## src/rtl/gate_pkg.sv

```systemverilog
`default_nettype none
// ============================================================================
// Module      : gate_pkg
// Description : Shared types and the bitwise evaluation function for the
//               gate_logic_pipe block.
// Revision    : 1.0 - initial release
// ============================================================================
package gate_pkg;

  // Deepest pipeline the block is meant to be built with.
  localparam int MAX_STAGES = 4;

  // Operand width the evaluation function works at; callers size-cast in and out.
  // Any instance must keep N <= MAX_N.
  localparam int MAX_N = 64;

  typedef enum logic [2:0] {
    OP_AND   = 3'd0,
    OP_OR    = 3'd1,
    OP_XOR   = 3'd2,
    OP_XNOR  = 3'd3,
    OP_NAND  = 3'd4,
    OP_NOR   = 3'd5,
    OP_NOTA  = 3'd6,
    OP_PASSA = 3'd7
  } op_t;

  // Purely bitwise: every result bit depends only on the same bit of a and b.
  // Callers truncate the result to their own width.
  function automatic logic [MAX_N-1:0] gate_eval(input op_t op,
                                                 input logic [MAX_N-1:0] a,
                                                 input logic [MAX_N-1:0] b);
    logic [MAX_N-1:0] r;
    case (op)
      OP_AND:   r = a & b;
      OP_OR:    r = a | b;
      OP_XOR:   r = a ^ b;
      OP_XNOR:  r = ~(a ^ b);
      OP_NAND:  r = ~(a & b);
      OP_NOR:   r = ~(a | b);
      OP_NOTA:  r = ~a;
      OP_PASSA: r = a;
      default:  r = a;
    endcase
    return r;
  endfunction

endpackage
`default_nettype wire

```

## src/rtl/gate_pipe_stage.sv

```systemverilog
`default_nettype none
// ============================================================================
// Module      : gate_pipe_stage
// Description : One valid/ready register slice. Loads when empty or when its
//               contents leave this cycle; otherwise holds data and valid.
// Revision    : 1.0 - initial release
// ============================================================================
module gate_pipe_stage #(
  parameter int WIDTH = 4
) (
  input  logic             clk,
  input  logic             rst,
  input  logic             in_valid,
  input  logic [WIDTH-1:0] in_data,
  input  logic             out_ready,
  output logic             out_valid,
  output logic [WIDTH-1:0] out_data
);

  logic             valid_q;
  logic             valid_d;
  logic [WIDTH-1:0] data_q;
  logic [WIDTH-1:0] data_d;
  logic             w_ready;

  assign w_ready = !valid_q || out_ready;

  // Next state: take new contents when there is room, else hold everything.
  always_comb begin
    valid_d = valid_q;
    data_d  = data_q;
    if (w_ready) begin
      valid_d = in_valid;
      if (in_valid) begin
        data_d = in_data;
      end
    end
  end

  // Slice registers; reset empties the slice and clears its data.
  always_ff @(posedge clk) begin
    if (rst) begin
      valid_q <= 1'b0;
      data_q  <= '0;
    end else begin
      valid_q <= valid_d;
      data_q  <= data_d;
    end
  end

  assign out_valid = valid_q;
  assign out_data  = data_q;

endmodule
`default_nettype wire

```

## src/rtl/gate_logic_pipe.sv

```systemverilog
`default_nettype none
// ============================================================================
// Module      : gate_logic_pipe
// Description : Eight-function bitwise logic unit behind a STAGES-deep
//               valid/ready register pipeline with combinational back-pressure.
//               Define GATE_PIPE_REDUCE_EN to add the Z (all-zero) and
//               P (even parity) result flags.
// Revision    : 1.0 - initial release
// ============================================================================
module gate_logic_pipe
  import gate_pkg::*;
#(
  parameter int N      = 4,
  parameter int STAGES = 2
) (
  input  logic         clk,
  input  logic         rst,
  input  logic         in_valid,
  output logic         in_ready,
  input  op_t          Op,
  input  logic [N-1:0] A,
  input  logic [N-1:0] B,
  output logic         out_valid,
  input  logic         out_ready,
  output logic [N-1:0] F
`ifdef GATE_PIPE_REDUCE_EN
  ,
  output logic         Z,
  output logic         P
`endif
);

`ifdef GATE_PIPE_REDUCE_EN
  // Flags ride in the two bits above the result: {Z, P, F}.
  localparam int DW = N + 2;
`else
  localparam int DW = N;
`endif

  logic [N-1:0]    w_result;
  logic [DW-1:0]   w_in_data;
  logic [STAGES-1:0] w_valid;
  logic [DW-1:0]   w_data [STAGES];
  logic [STAGES:0] w_ready;

  // Operation decode and optional flag generation, ahead of stage 0.
  always_comb begin
    w_result = N'(gate_eval(Op, MAX_N'(A), MAX_N'(B)));
`ifdef GATE_PIPE_REDUCE_EN
    w_in_data = {~|w_result, ~^w_result, w_result};
`else
    w_in_data = w_result;
`endif
  end

  // Ready chain from the consumer back to the input; built from slice valids
  // so the path is a plain combinational cascade with no skid storage.
  always_comb begin
    w_ready         = '0;
    w_ready[STAGES] = out_ready;
    for (int k = STAGES - 1; k >= 0; k--) begin
      w_ready[k] = !w_valid[k] || w_ready[k+1];
    end
  end

  for (genvar k = 0; k < STAGES; k++) begin : g_stage
    logic          w_stage_in_valid;
    logic [DW-1:0] w_stage_in_data;

    if (k == 0) begin : g_first
      assign w_stage_in_valid = in_valid;
      assign w_stage_in_data  = w_in_data;
    end else begin : g_next
      assign w_stage_in_valid = w_valid[k-1];
      assign w_stage_in_data  = w_data[k-1];
    end

    gate_pipe_stage #(
      .WIDTH(DW)
    ) u_stage (
      .clk      (clk),
      .rst      (rst),
      .in_valid (w_stage_in_valid),
      .in_data  (w_stage_in_data),
      .out_ready(w_ready[k+1]),
      .out_valid(w_valid[k]),
      .out_data (w_data[k])
    );
  end

  assign in_ready  = w_ready[0];
  assign out_valid = w_valid[STAGES-1];
  assign F         = w_data[STAGES-1][N-1:0];
`ifdef GATE_PIPE_REDUCE_EN
  assign Z         = w_data[STAGES-1][N+1];
  assign P         = w_data[STAGES-1][N];
`endif

endmodule
`default_nettype wire
```

## config.mk

```make
export PLATFORM = asap7
export DESIGN_NAME = gate_logic_pipe
export DESIGN_NICKNAME = d
export VERILOG_FILES = /design/src/rtl/gate_pkg.sv /design/src/rtl/gate_pipe_stage.sv /design/src/rtl/gate_logic_pipe.sv
export SDC_FILE = /design/constraint.sdc
export NUM_CORES = 1
export LEC_CHECK = 0
export ABC_CLOCK_PERIOD_IN_PS = 190
export BUFFER_PORTS_ARGS = -buffer_cell BUFx2_ASAP7_75t_R
export CELL_PAD_IN_SITES_DETAIL_PLACEMENT = 0
export CELL_PAD_IN_SITES_GLOBAL_PLACEMENT = 2
export CORE_MARGIN = 1.5
export CORE_UTILIZATION = 33
export CORNER = BC
export DETAILED_ROUTE_END_ITERATION = 16
export PLACE_DENSITY_LB_ADDON = 0.1
export SYNTH_ARGS = -nofsm -noshare
export SYNTH_HDL_FRONTEND = slang
export SYNTH_SLANG_ARGS = --single-unit
```

## constraint.sdc

```tcl
# times in ps, capacitances in fF
create_clock -name clk -period 190 [get_ports clk]
set_input_delay 57 -clock clk [delete_from_list [all_inputs] [get_ports clk]]
set_output_delay 57 -clock clk [all_outputs]
set_load 1 [all_outputs]
```

==> results of run 1 <==
## sequential cells by signal (all words and copies together), names as in the netlist
| name | cells |
|---|---|
| g_stage.u_stage.out_data | 8 |
| g_stage.u_stage.out_valid | 2 |
## power groups by stage
stage	registers, mW	clock network (mW)	logic [mW]
6_report	0.0900	0.0632	0.0730
5_1_grt	0.0902	0.0665	0.0772
4_1_cts	0.0901	0.0645	0.0737
3_5_place_dp	0.0926	0	0.0736
3_3_place_gp	0.0926	0	0.0733
2_1_floorplan	0.0922	0	0.0546
## synth_stat cells (all sizes together), types with 2 or more instances
library cell,instances
OA21,5
AOI21,5
OR3,9
NAND2,9
AOI221,2
DFFHQN,10
OR5,2
AO21,10
NOR2,6
OAI21,2
OA211,6
INV,16
AND3,2
OR4,2
BUF,7
## worst reg2reg max path, stage delays in order, from the launching register on
cell      delay [ps]
DFFHQNx1          43
OR3x1             32
AND2x2            24
AND5x1            18
AOI211x1          10
## worst min-delay path by stage
stage / endpoint / slack, ps
floorplan: g_stage[0].u_stage.out_data[2]$_SDFFE_PP0P_ / 41
global route: g_stage[0].u_stage.out_valid$_SDFFE_PP0P_ / 39
global placement: g_stage[0].u_stage.out_data[2]$_SDFFE_PP0P_ / 42
CTS: g_stage[0].u_stage.out_valid$_SDFFE_PP0P_ / 38
detailed placement: g_stage[0].u_stage.out_data[2]$_SDFFE_PP0P_ / 43
finish: g_stage[0].u_stage.out_valid$_SDFFE_PP0P_ / 38
## stage by stage
step	area [sq um]	hold WS (ps)	power, mW
floorplan	12.0	40.5	0.147
global placement	14.6	42.5	0.166
detailed placement	14.6	42.6	0.166
CTS	14.9	38.3	0.228
global route	14.9	38.6	0.234
finish	14.9	38.3	0.226
## kinds of logic after synthesis
logic type	Yosys count	synth area share
xor gates and xnor gates	2	0.0267
adders and majority gates	1	0.0109
AOI/OAI and AO/OA	34	0.324
buffers and inverters	23	0.130
and+or+nand+nor	34	0.265
DFF	10	0.243
## cell type report
type / count / area [sq um]
inverters: 16 / 0.787
flip-flops and latches: 10 / 2.92
repair buffers: 28 / 2.16
multi-input cells: 71 / 7.52
well taps: 42 / 1.22
fillers: 201 / 19.0
clock buffers: 4 / 0.335
## routing by layer
metal	global-route usage	routed length [um]	vias to the layer above
M2	0.0924	109	536
M1	-	-	416
M7	0	0	-
M3	0.0658	101	32
M4	0.0181	15	12
M5	0.0134	12	0
M6	0	0	0
==> results.py, run 1 <==
metrics = {
    "power_and_ir_drop": {
        "internal_power_mw": 0.156,
        "seqPwrFrac": 0.398,
        "power_density_nw_per_um2": 15100,
        "swShare": 0.309,
        "ir_drop_mv": 3.99,
        "p_leak_nw": 8.39,
        "pwr-share-comb": 0.323,
        "p_switching_mw": 0.0698,
        "clkPwrFrac": 0.279,
    },
    "clock_tree": {
        "numCtsBuffers": 3,
        "root_buffer": "BUFx2",
        "ctsHoldBuffers": 0,
        "htreeDepth": 1,
        "worstSkewPairLatency_ps": 29,
        "clk_pin_slew_ps": 15,
        "cts_sinks": 10,
        "cts_buffer_depth": 2,
        "cts-resized-gates": 0,
        "cts_tree": "done",
        "cts_setup_buffers": 0,
    },
    "global_route": {
        "grt_usage": 0.0386,
        "grt_pass1_vias": 942,
        "grt_max_degree": 13,
        "grt_overflow": 0,
        "grt_pass1_wl_um": 401,
    },
    "floorplan": {
        "die_area_sq_um": 81.5,
        "die_h_um": 9.03,
        "core_area_sq_um": 34.0,
        "num_rows": 21,
        "die_width_um": 9.03,
        "initial_core_util": 0.353,
        "top_level_ports": 21,
    },
    "final_layout": {
        "area_delta_synth_final_pct": 24.5,
        "final_common_cell": "BUFx2",
        "n_antenna_cell": 0,
        "final_cells": 171,
        "fin_util": 0.440,
        "fin_nets": 145,
        "final_cell_mix": "23 x BUFx2, 14 x INVx1, 10 x AO21x1, 10 x DFFHQNx1",
        "drive_gt1_frac": 0.380,
    },
    "timing": {
        "finalSetupTns_ps": 0,
        "max_freq_mhz": 5550,
        "finalClockSkew_ps": 1.63,
        "finalSetupViolCount": 0,
        "slew_violations": 0,
        "post-route-worst-setup-slack_ps": 9.67,
        "rsz0062_at_grt": "false",
        "hold_viol": 0,
        "worst_pin_slew_ps": 48.2,
        "fin_crit_ps": 180,
        "fin_crit_sh": 0.949,
        "relSlewSlack": 0.849,
    },
    "detailed_routing": {
        "detail_route.first_pass.iterations": 2,
        "antenna_left": 0,
        "drt_iter0_markers": 10,
        "drc_errors": 0,
        "avgViaCountPerCell": 5.82,
        "num_vias": 996,
        "totalWireLength_um": 239,
        "routedWlPerCell_um": 1.40,
    },
    "setup_path": {
        "r2r_start": "g_stage[0].u_stage.out_valid$_SDFFE_PP0P_",
        "crit_path_start": "g_stage[0].u_stage.out_valid$_SDFFE_PP0P_",
        "critPathCaptureType": "primary output",
        "cp.buffers_inverters": 1,
        "max_stage_delay_ps": 43,
        "crit_type": "flip-flop to primary output",
        "r2r_setup_slack_ps": 54,
        "crit_slowest_cell": "DFFHQNx1",
        "critPathMaxFanout": 4,
        "rr_worst_depth": 4,
        "crit_cells": 2,
        "worstPathCellList": "OR3x1, BUFx2",
        "regToRegEndpoint": "g_stage[0].u_stage.out_data[2]$_SDFFE_PP0P_",
        "crit_family": "flip-flops",
        "worstPathRequired_ps": 133,
        "setup.worst_path.end": "in_ready",
        "cp.arrival_ps": 123,
        "start_kind": "flip-flop",
    },
    "synthesis": {
        "synth.distinct_cells": 30,
        "synth_top_area_share": 0.243,
        "synthTopCellsByArea": "DFFHQNx1 24%, AO21x1 7.3%, NAND2x1 6.6%",
        "postSynthCellCount": 104,
        "postSynthNetCount": 119,
        "synth_warnings": 1,
        "synth-async-reset-ratio": 0,
        "synthFlopType": "DFFHQNx1",
        "synth-seq-cells": 10,
        "yosys.area.top_type": "DFFHQNx1",
        "synth.avg_cell_area_sq_um": 0.115,
        "seq_area_frac_synth": 0.243,
        "netlist_area_sq_um": 12.0,
    },
    "placed_design": {
        "placed_cells": 167,
        "io_buffers": 20,
        "place_ws_ps": 0.727,
        "hpwl_um": 199,
        "gp_congestion": 0.468,
    },
    "flow_run": {
        "maxCapViolations": 0,
    },
    "min_path": {
        "min_from": "rst",
        "hold_path.class": "input pin to flip-flop",
        "min_path_cells": 2,
    },
    "run_status": {
        "run_status": "completed",
    },
}
No activity file was read; power rests on OpenSTA's default activity.
==> run 2: changes to the inputs <==
--- a/config.mk
+++ b/config.mk
@@ -10,8 +10,9 @@
 export CELL_PAD_IN_SITES_DETAIL_PLACEMENT = 0
 export CELL_PAD_IN_SITES_GLOBAL_PLACEMENT = 2
 export CORE_MARGIN = 1.5
-export CORE_UTILIZATION = 33
+export CORE_UTILIZATION = 34
 export CORNER = BC
+export CTS_BUF_LIST = BUFx8_ASAP7_75t_R
 export DETAILED_ROUTE_END_ITERATION = 16
 export PLACE_DENSITY_LB_ADDON = 0.1
 export SYNTH_ARGS = -nofsm -noshare
==> run 2 against run 1 <==
Net effect:
- final area is 2.2% higher
- largest power group is now the clock network
- worst hold slack worse by 0.95 ps
- highest routed layer unchanged
- sequential cell count stayed put
- non-clock buffer count is 1 lower
- clock power is 99% higher
- core utilization is 1.8 points higher
- maximum frequency is 0.80% lower
- combinational power hardly changed
- critical path type unchanged
- final cell count is 0.58% lower
==> results.py, run 2 (same netlist as run 1, synthesis figures left out) <==
metrics = {
    "run_status": {
        "run_status": "completed",
    },
    "flow_run": {
        "maxCapViolations": 0,
    },
    "power_and_ir_drop": {
        "seqPwrFrac": 0.314,
        "clkPwrFrac": 0.434,
        "power_mw": 0.289,
        "p_leak_nw": 8.78,
        "p_switching_mw": 0.0714,
        "internal_power_mw": 0.218,
        "swShare": 0.247,
        "pwr-share-comb": 0.252,
        "power_density_nw_per_um2": 18900,
        "ir_drop_mv": 6.87,
    },
    "clock_tree": {
        "cts-resized-gates": 0,
        "ctsHoldBuffers": 0,
        "htreeDepth": 1,
        "worstSkewPairLatency_ps": 32,
        "numCtsBuffers": 3,
        "cts_sinks": 10,
        "cts_setup_buffers": 0,
        "clk_pin_slew_ps": 8,
        "cts_tree": "done",
        "root_buffer": "BUFx8",
        "cts_buffer_depth": 2,
    },
    "setup_path": {
        "max_stage_delay_ps": 42,
        "critPathMaxFanout": 4,
        "cp.arrival_ps": 125,
        "crit_type": "flip-flop to primary output",
        "critPathCaptureType": "primary output",
        "worstPathCellList": "OR3x1, BUFx2",
        "crit_slowest_cell": "DFFHQNx1",
        "cp.buffers_inverters": 1,
        "crit_family": "flip-flops",
        "start_kind": "flip-flop",
        "worstPathRequired_ps": 133,
    },
    "global_route": {
        "grt_max_degree": 12,
        "grt_overflow": 0,
        "grt_pass1_wl_um": 385,
        "grt_pass1_vias": 916,
        "grt_usage": 0.0372,
    },
    "floorplan": {
        "die_h_um": 8.94,
        "initial_core_util": 0.360,
        "core_area_sq_um": 33.4,
        "num_rows": 21,
        "die_width_um": 8.94,
        "die_area_sq_um": 79.9,
        "top_level_ports": 21,
    },
    "timing": {
        "relSlewSlack": 0.850,
        "slew_violations": 0,
        "fin_crit_ps": 182,
        "finalSetupTns_ps": 0,
        "fin_crit_sh": 0.957,
        "finalClockSkew_ps": 0.805,
        "finalSetupViolCount": 0,
        "hold_viol": 0,
        "rsz0062_at_grt": "false",
        "max_freq_mhz": 5500,
        "worst_pin_slew_ps": 47.8,
        "holdWs_ps": 37.4,
    },
    "detailed_routing": {
        "drc_errors": 0,
        "drt_iter0_markers": 35,
        "num_vias": 974,
        "totalWireLength_um": 237,
        "m3_length_um": 101,
        "antenna_left": 0,
        "avgViaCountPerCell": 5.73,
        "wl_m4_um": 14,
        "dr.max_layer_used": "M5",
        "routedWlPerCell_um": 1.39,
        "wl_m2_um": 106,
        "detail_route.first_pass.iterations": 2,
    },
    "placed_design": {
        "gp_congestion": 0.478,
        "dpl_cell_area_sq_um": 14.6,
        "io_buffers": 20,
        "hpwl_um": 194,
    },
    "final_layout": {
        "drive_gt1_frac": 0.375,
        "final_common_cell": "BUFx2",
        "final_cell_mix": "20 x BUFx2, 14 x INVx1, 10 x AO21x1, 10 x DFFHQNx1",
        "n_antenna_cell": 0,
        "largest_reg_flops": 8,
        "final_area_sq_um": 15.3,
        "fin_util": 0.458,
        "fin_nets": 144,
        "area_delta_synth_final_pct": 27.3,
    },
    "min_path": {
        "hold_path.class": "input pin to flip-flop",
    },
}
-- run 2: changes by cell type in the layout (fill, tap and decap cells not counted) --
cell | previous run | this run
BUFx2 | 23 | 20
BUFx3 | 8 | 6
BUFx4f | 1 | 0
BUFx6f | 0 | 1
BUFx8 | 0 | 4
-- run 2: final timing paths --
kind / to / depth (start not counted) / slack (ps) / from
max: in_ready / 2 / 8 / g_stage[1].u_stage.out_valid$_SDFFE_PP0P_
min: g_stage[0].u_stage.out_valid$_SDFFE_PP0P_ / 2 / 37 / rst
max reg2reg: g_stage[0].u_stage.out_data[2]$_SDFFE_PP0P_ / 4 / 53 / g_stage[1].u_stage.out_valid$_SDFFE_PP0P_
min reg2reg: g_stage[0].u_stage.out_data[2]$_SDFFE_PP0P_ / 1 / 43 / g_stage[0].u_stage.out_data[2]$_SDFFE_PP0P_
-- run 2: final cells by class --
type                    count  area (sq um)
repair buffers             27          2.13
multi-input cells          71          7.52
inverters                  16         0.787
flip-flops and latches     10          2.92
well taps                  42          1.22
fillers                   196          18.1
clock buffers               4         0.700
-- run 2: metal layers --
| layer | up-vias | track usage |
|---|---|---|
| M6 | 0 | 0 |
| M3 | 33 | 0.0628 |
| M1 | 414 | - |
| M5 | 0 | 0.0187 |
| M7 | - | 0 |
| M2 | 512 | 0.0877 |
| M4 | 15 | 0.0146 |
-- run 2: metrics by stage --
stage	setup WS, ps	instances
after floorplan	18.9	104
after global placement	2.39	166
after detailed placement	0.416	166
after CTS	7.32	170
after global routing	4.11	170
final	8.22	170
-- run 2: power by group through the flow --
stage | Combinational (mW) | Sequential, mW | Clock (mW)
detailed placement | 0.0734 | 0.0926 | 0
finish | 0.0729 | 0.0908 | 0.126
floorplan | 0.0546 | 0.0922 | 0
global placement | 0.0732 | 0.0926 | 0
global route | 0.0766 | 0.0911 | 0.130
CTS | 0.0736 | 0.0909 | 0.127
==> run 3: changes to the inputs <==
--- a/config.mk
+++ b/config.mk
@@ -5,14 +5,16 @@
 export SDC_FILE = /design/constraint.sdc
 export NUM_CORES = 1
 export LEC_CHECK = 0
+export ABC_AREA = 1
 export ABC_CLOCK_PERIOD_IN_PS = 190
 export BUFFER_PORTS_ARGS = -buffer_cell BUFx2_ASAP7_75t_R
 export CELL_PAD_IN_SITES_DETAIL_PLACEMENT = 0
 export CELL_PAD_IN_SITES_GLOBAL_PLACEMENT = 2
 export CORE_MARGIN = 1.5
-export CORE_UTILIZATION = 34
+export CORE_UTILIZATION = 35
 export CORNER = BC
 export CTS_BUF_LIST = BUFx8_ASAP7_75t_R
+export CTS_CLUSTER_DIAMETER = 10
 export DETAILED_ROUTE_END_ITERATION = 16
 export PLACE_DENSITY_LB_ADDON = 0.1
 export SYNTH_ARGS = -nofsm -noshare
==> run 3 against run 2 <==
Net effect:
- sequential cell count did not move
- area after synthesis rose by 23%
- first-iteration DRC count fell by 37%
- global-route usage rose by 0.21 points
- worst hold slack improved by 4.7 ps
- critical path depth rose by 2
- setup slack got worse by 1.4 ps
- critical path type unchanged
- largest power group unchanged
- highest routed layer unchanged
==> results.py, run 3 <==
metrics = {
    "setup_path": {
        "r2r_start": "g_stage[1].u_stage.out_valid$_SDFFE_PP0P_",
        "critPathMaxFanout": 3,
        "crit_path_start": "g_stage[1].u_stage.out_valid$_SDFFE_PP0P_",
        "start_kind": "flip-flop",
        "worstPathRequired_ps": 133,
        "r2r_setup_slack_ps": 62,
        "critPathCaptureType": "primary output",
        "cp.arrival_ps": 126,
        "crit_type": "flip-flop to primary output",
    },
    "clock_tree": {
        "cts_sinks": 10,
        "root_buffer": "BUFx8",
        "cts_tree": "done",
        "htreeDepth": 1,
        "ctsHoldBuffers": 0,
        "worstSkewPairLatency_ps": 31,
        "numCtsBuffers": 3,
        "clk_pin_slew_ps": 8,
        "cts_buffer_depth": 2,
    },
    "power_and_ir_drop": {
        "p_leak_nw": 10.1,
        "power_density_nw_per_um2": 15700,
        "ir_drop_mv": 3.97,
    },
    "detailed_routing": {
        "drt_iter0_markers": 22,
        "drc_errors": 0,
        "num_vias": 1080,
        "detail_route.first_pass.iterations": 2,
        "antenna_left": 0,
        "avgViaCountPerCell": 5.32,
        "dr.max_layer_used": "M5",
        "wl_m2_um": 109,
        "m3_length_um": 120,
        "wl_m4_um": 22,
        "routedWlPerCell_um": 1.30,
        "totalWireLength_um": 264,
    },
    "min_path": {
        "min_from": "in_valid",
        "hold_path.class": "input pin to flip-flop",
    },
    "timing": {
        "slew_violations": 0,
        "finalClockSkew_ps": 0.436,
        "relSlewSlack": 0.843,
        "fin_crit_ps": 183,
        "worst_pin_slew_ps": 50.4,
        "rsz0062_at_grt": "false",
        "finalSetupTns_ps": 0,
        "post-route-worst-setup-slack_ps": 6.84,
        "hold_viol": 0,
        "finalSetupViolCount": 0,
        "fin_crit_sh": 0.964,
        "max_freq_mhz": 5460,
    },
    "floorplan": {
        "num_rows": 23,
        "die_h_um": 9.49,
        "die_width_um": 9.49,
        "die_area_sq_um": 90.0,
        "initial_core_util": 0.369,
        "top_level_ports": 21,
        "core_area_sq_um": 39.9,
    },
    "final_layout": {
        "n_antenna_cell": 0,
        "final_common_cell": "INVx1",
        "regArea_sq_um": 2.92,
        "final_area_sq_um": 18.0,
        "multi_input_area_sq_um": 10.1,
        "nFillCells": 233,
        "final_cell_mix": "28 x INVx1, 20 x BUFx2, 17 x NOR2x1",
        "drive_gt1_frac": 0.287,
        "largest_reg_flops": 8,
        "area_delta_synth_final_pct": 22.5,
        "fin_nets": 174,
    },
    "synthesis": {
        "synth_warnings": 1,
        "postSynthNetCount": 148,
        "synth_top_area_share": 0.198,
        "synth-seq-cells": 10,
        "ys_top_cells_by_count": "28 x INVx1, 17 x NOR2x1, 13 x NAND2x1, 13 x OAI21x1, 11 x AOI21x1",
        "synthMostInstantiatedCell": "INVx1",
        "yosys.area.top_type": "DFFHQNx1",
        "postSynthCellCount": 133,
        "synthTopCellsByArea": "DFFHQNx1 20%, OAI21x1 10%, NOR2x1 10%",
        "seq_area_frac_synth": 0.198,
        "synth.avg_cell_area_sq_um": 0.111,
        "synthFlopType": "DFFHQNx1",
        "synth-async-reset-ratio": 0,
        "netlist_area_sq_um": 14.7,
        "synth.distinct_cells": 21,
    },
    "flow_run": {
        "maxCapViolations": 0,
    },
    "placed_design": {
        "gp_congestion": 0.480,
        "io_buffers": 20,
        "hpwl_um": 226,
        "place_ws_ps": 12.1,
        "dpl_cell_area_sq_um": 17.4,
    },
    "global_route": {
        "grt_usage": 0.0393,
        "grt_overflow": 0,
        "grt_pass1_vias": 1042,
        "grt_pass1_wl_um": 454,
        "grt_max_degree": 9,
    },
    "run_status": {
        "run_status": "completed",
    },
}
-- run 3: worst max-delay path: stages (launching register included) --
cell	delay (ps)
DFFHQNx1	40
NOR2x1	16
AND2x2	20
INVx1	6
BUFx2	13
-- run 3: area by class of cell --
class	instances	area share
repair buffers	24	0.100
well taps	46	0.0744
flip-flops and latches	10	0.162
clock buffers	3	0.0291
multi-input cells	90	0.560
inverters	30	0.0744
-- run 3: power breakdown --
group	internal [mW]	leakage, nW	switching (mW)
clock	0.0712	0.457	0.0270
combinational	0.0412	8.06	0.0532
sequential	0.0877	1.61	0.00365
total	0.200	10.1	0.0838
-- run 3: final timing paths --
kind / endpoint / cells past startpoint
max: in_ready / 4
min: g_stage[0].u_stage.out_valid$_SDFFE_PP0P_ / 2
max reg2reg: g_stage[0].u_stage.out_data[0]$_SDFFE_PP0P_ / 6
min reg2reg: g_stage[0].u_stage.out_data[2]$_SDFFE_PP0P_ / 2
-- run 3: metal layers --
metal | GRT usage | vias up
M1 | - | 469
M2 | 0.0830 | 561
M3 | 0.0765 | 38
M4 | 0.0160 | 12
M5 | 0.0156 | 0
M6 | 0 | 0
M7 | 0 | -
-- run 3: cells by family (layout without fill, tap and decap cells) --
logic type | after synthesis | count (layout) | share of synthesized area
buffers and inverters | 33 | 57 | 0.116
AO/OA/AOI/OAI | 34 | 34 | 0.259
AND/OR/NAND/NOR | 49 | 49 | 0.350
flip-flops | 10 | 10 | 0.198
XOR/XNOR | 7 | 7 | 0.0762
-- run 3: timing repair --
item                                    4_1_cts  5_1_grt
setup buffers                                 1        0
endpoints found under the setup margin        1        0
resized for setup                             0        0
-- run 3: per-stage QoR --
stage,cells,hold WS (ps),utilization,total power [mW]
after floorplan,133,44.0,-,0.166
after global placement,199,45.4,0.437,0.187
after detailed placement,199,45.8,0.437,0.188
after CTS,203,41.6,0.452,0.286
after global routing,203,41.8,0.452,0.294
final,203,42.0,0.452,0.284
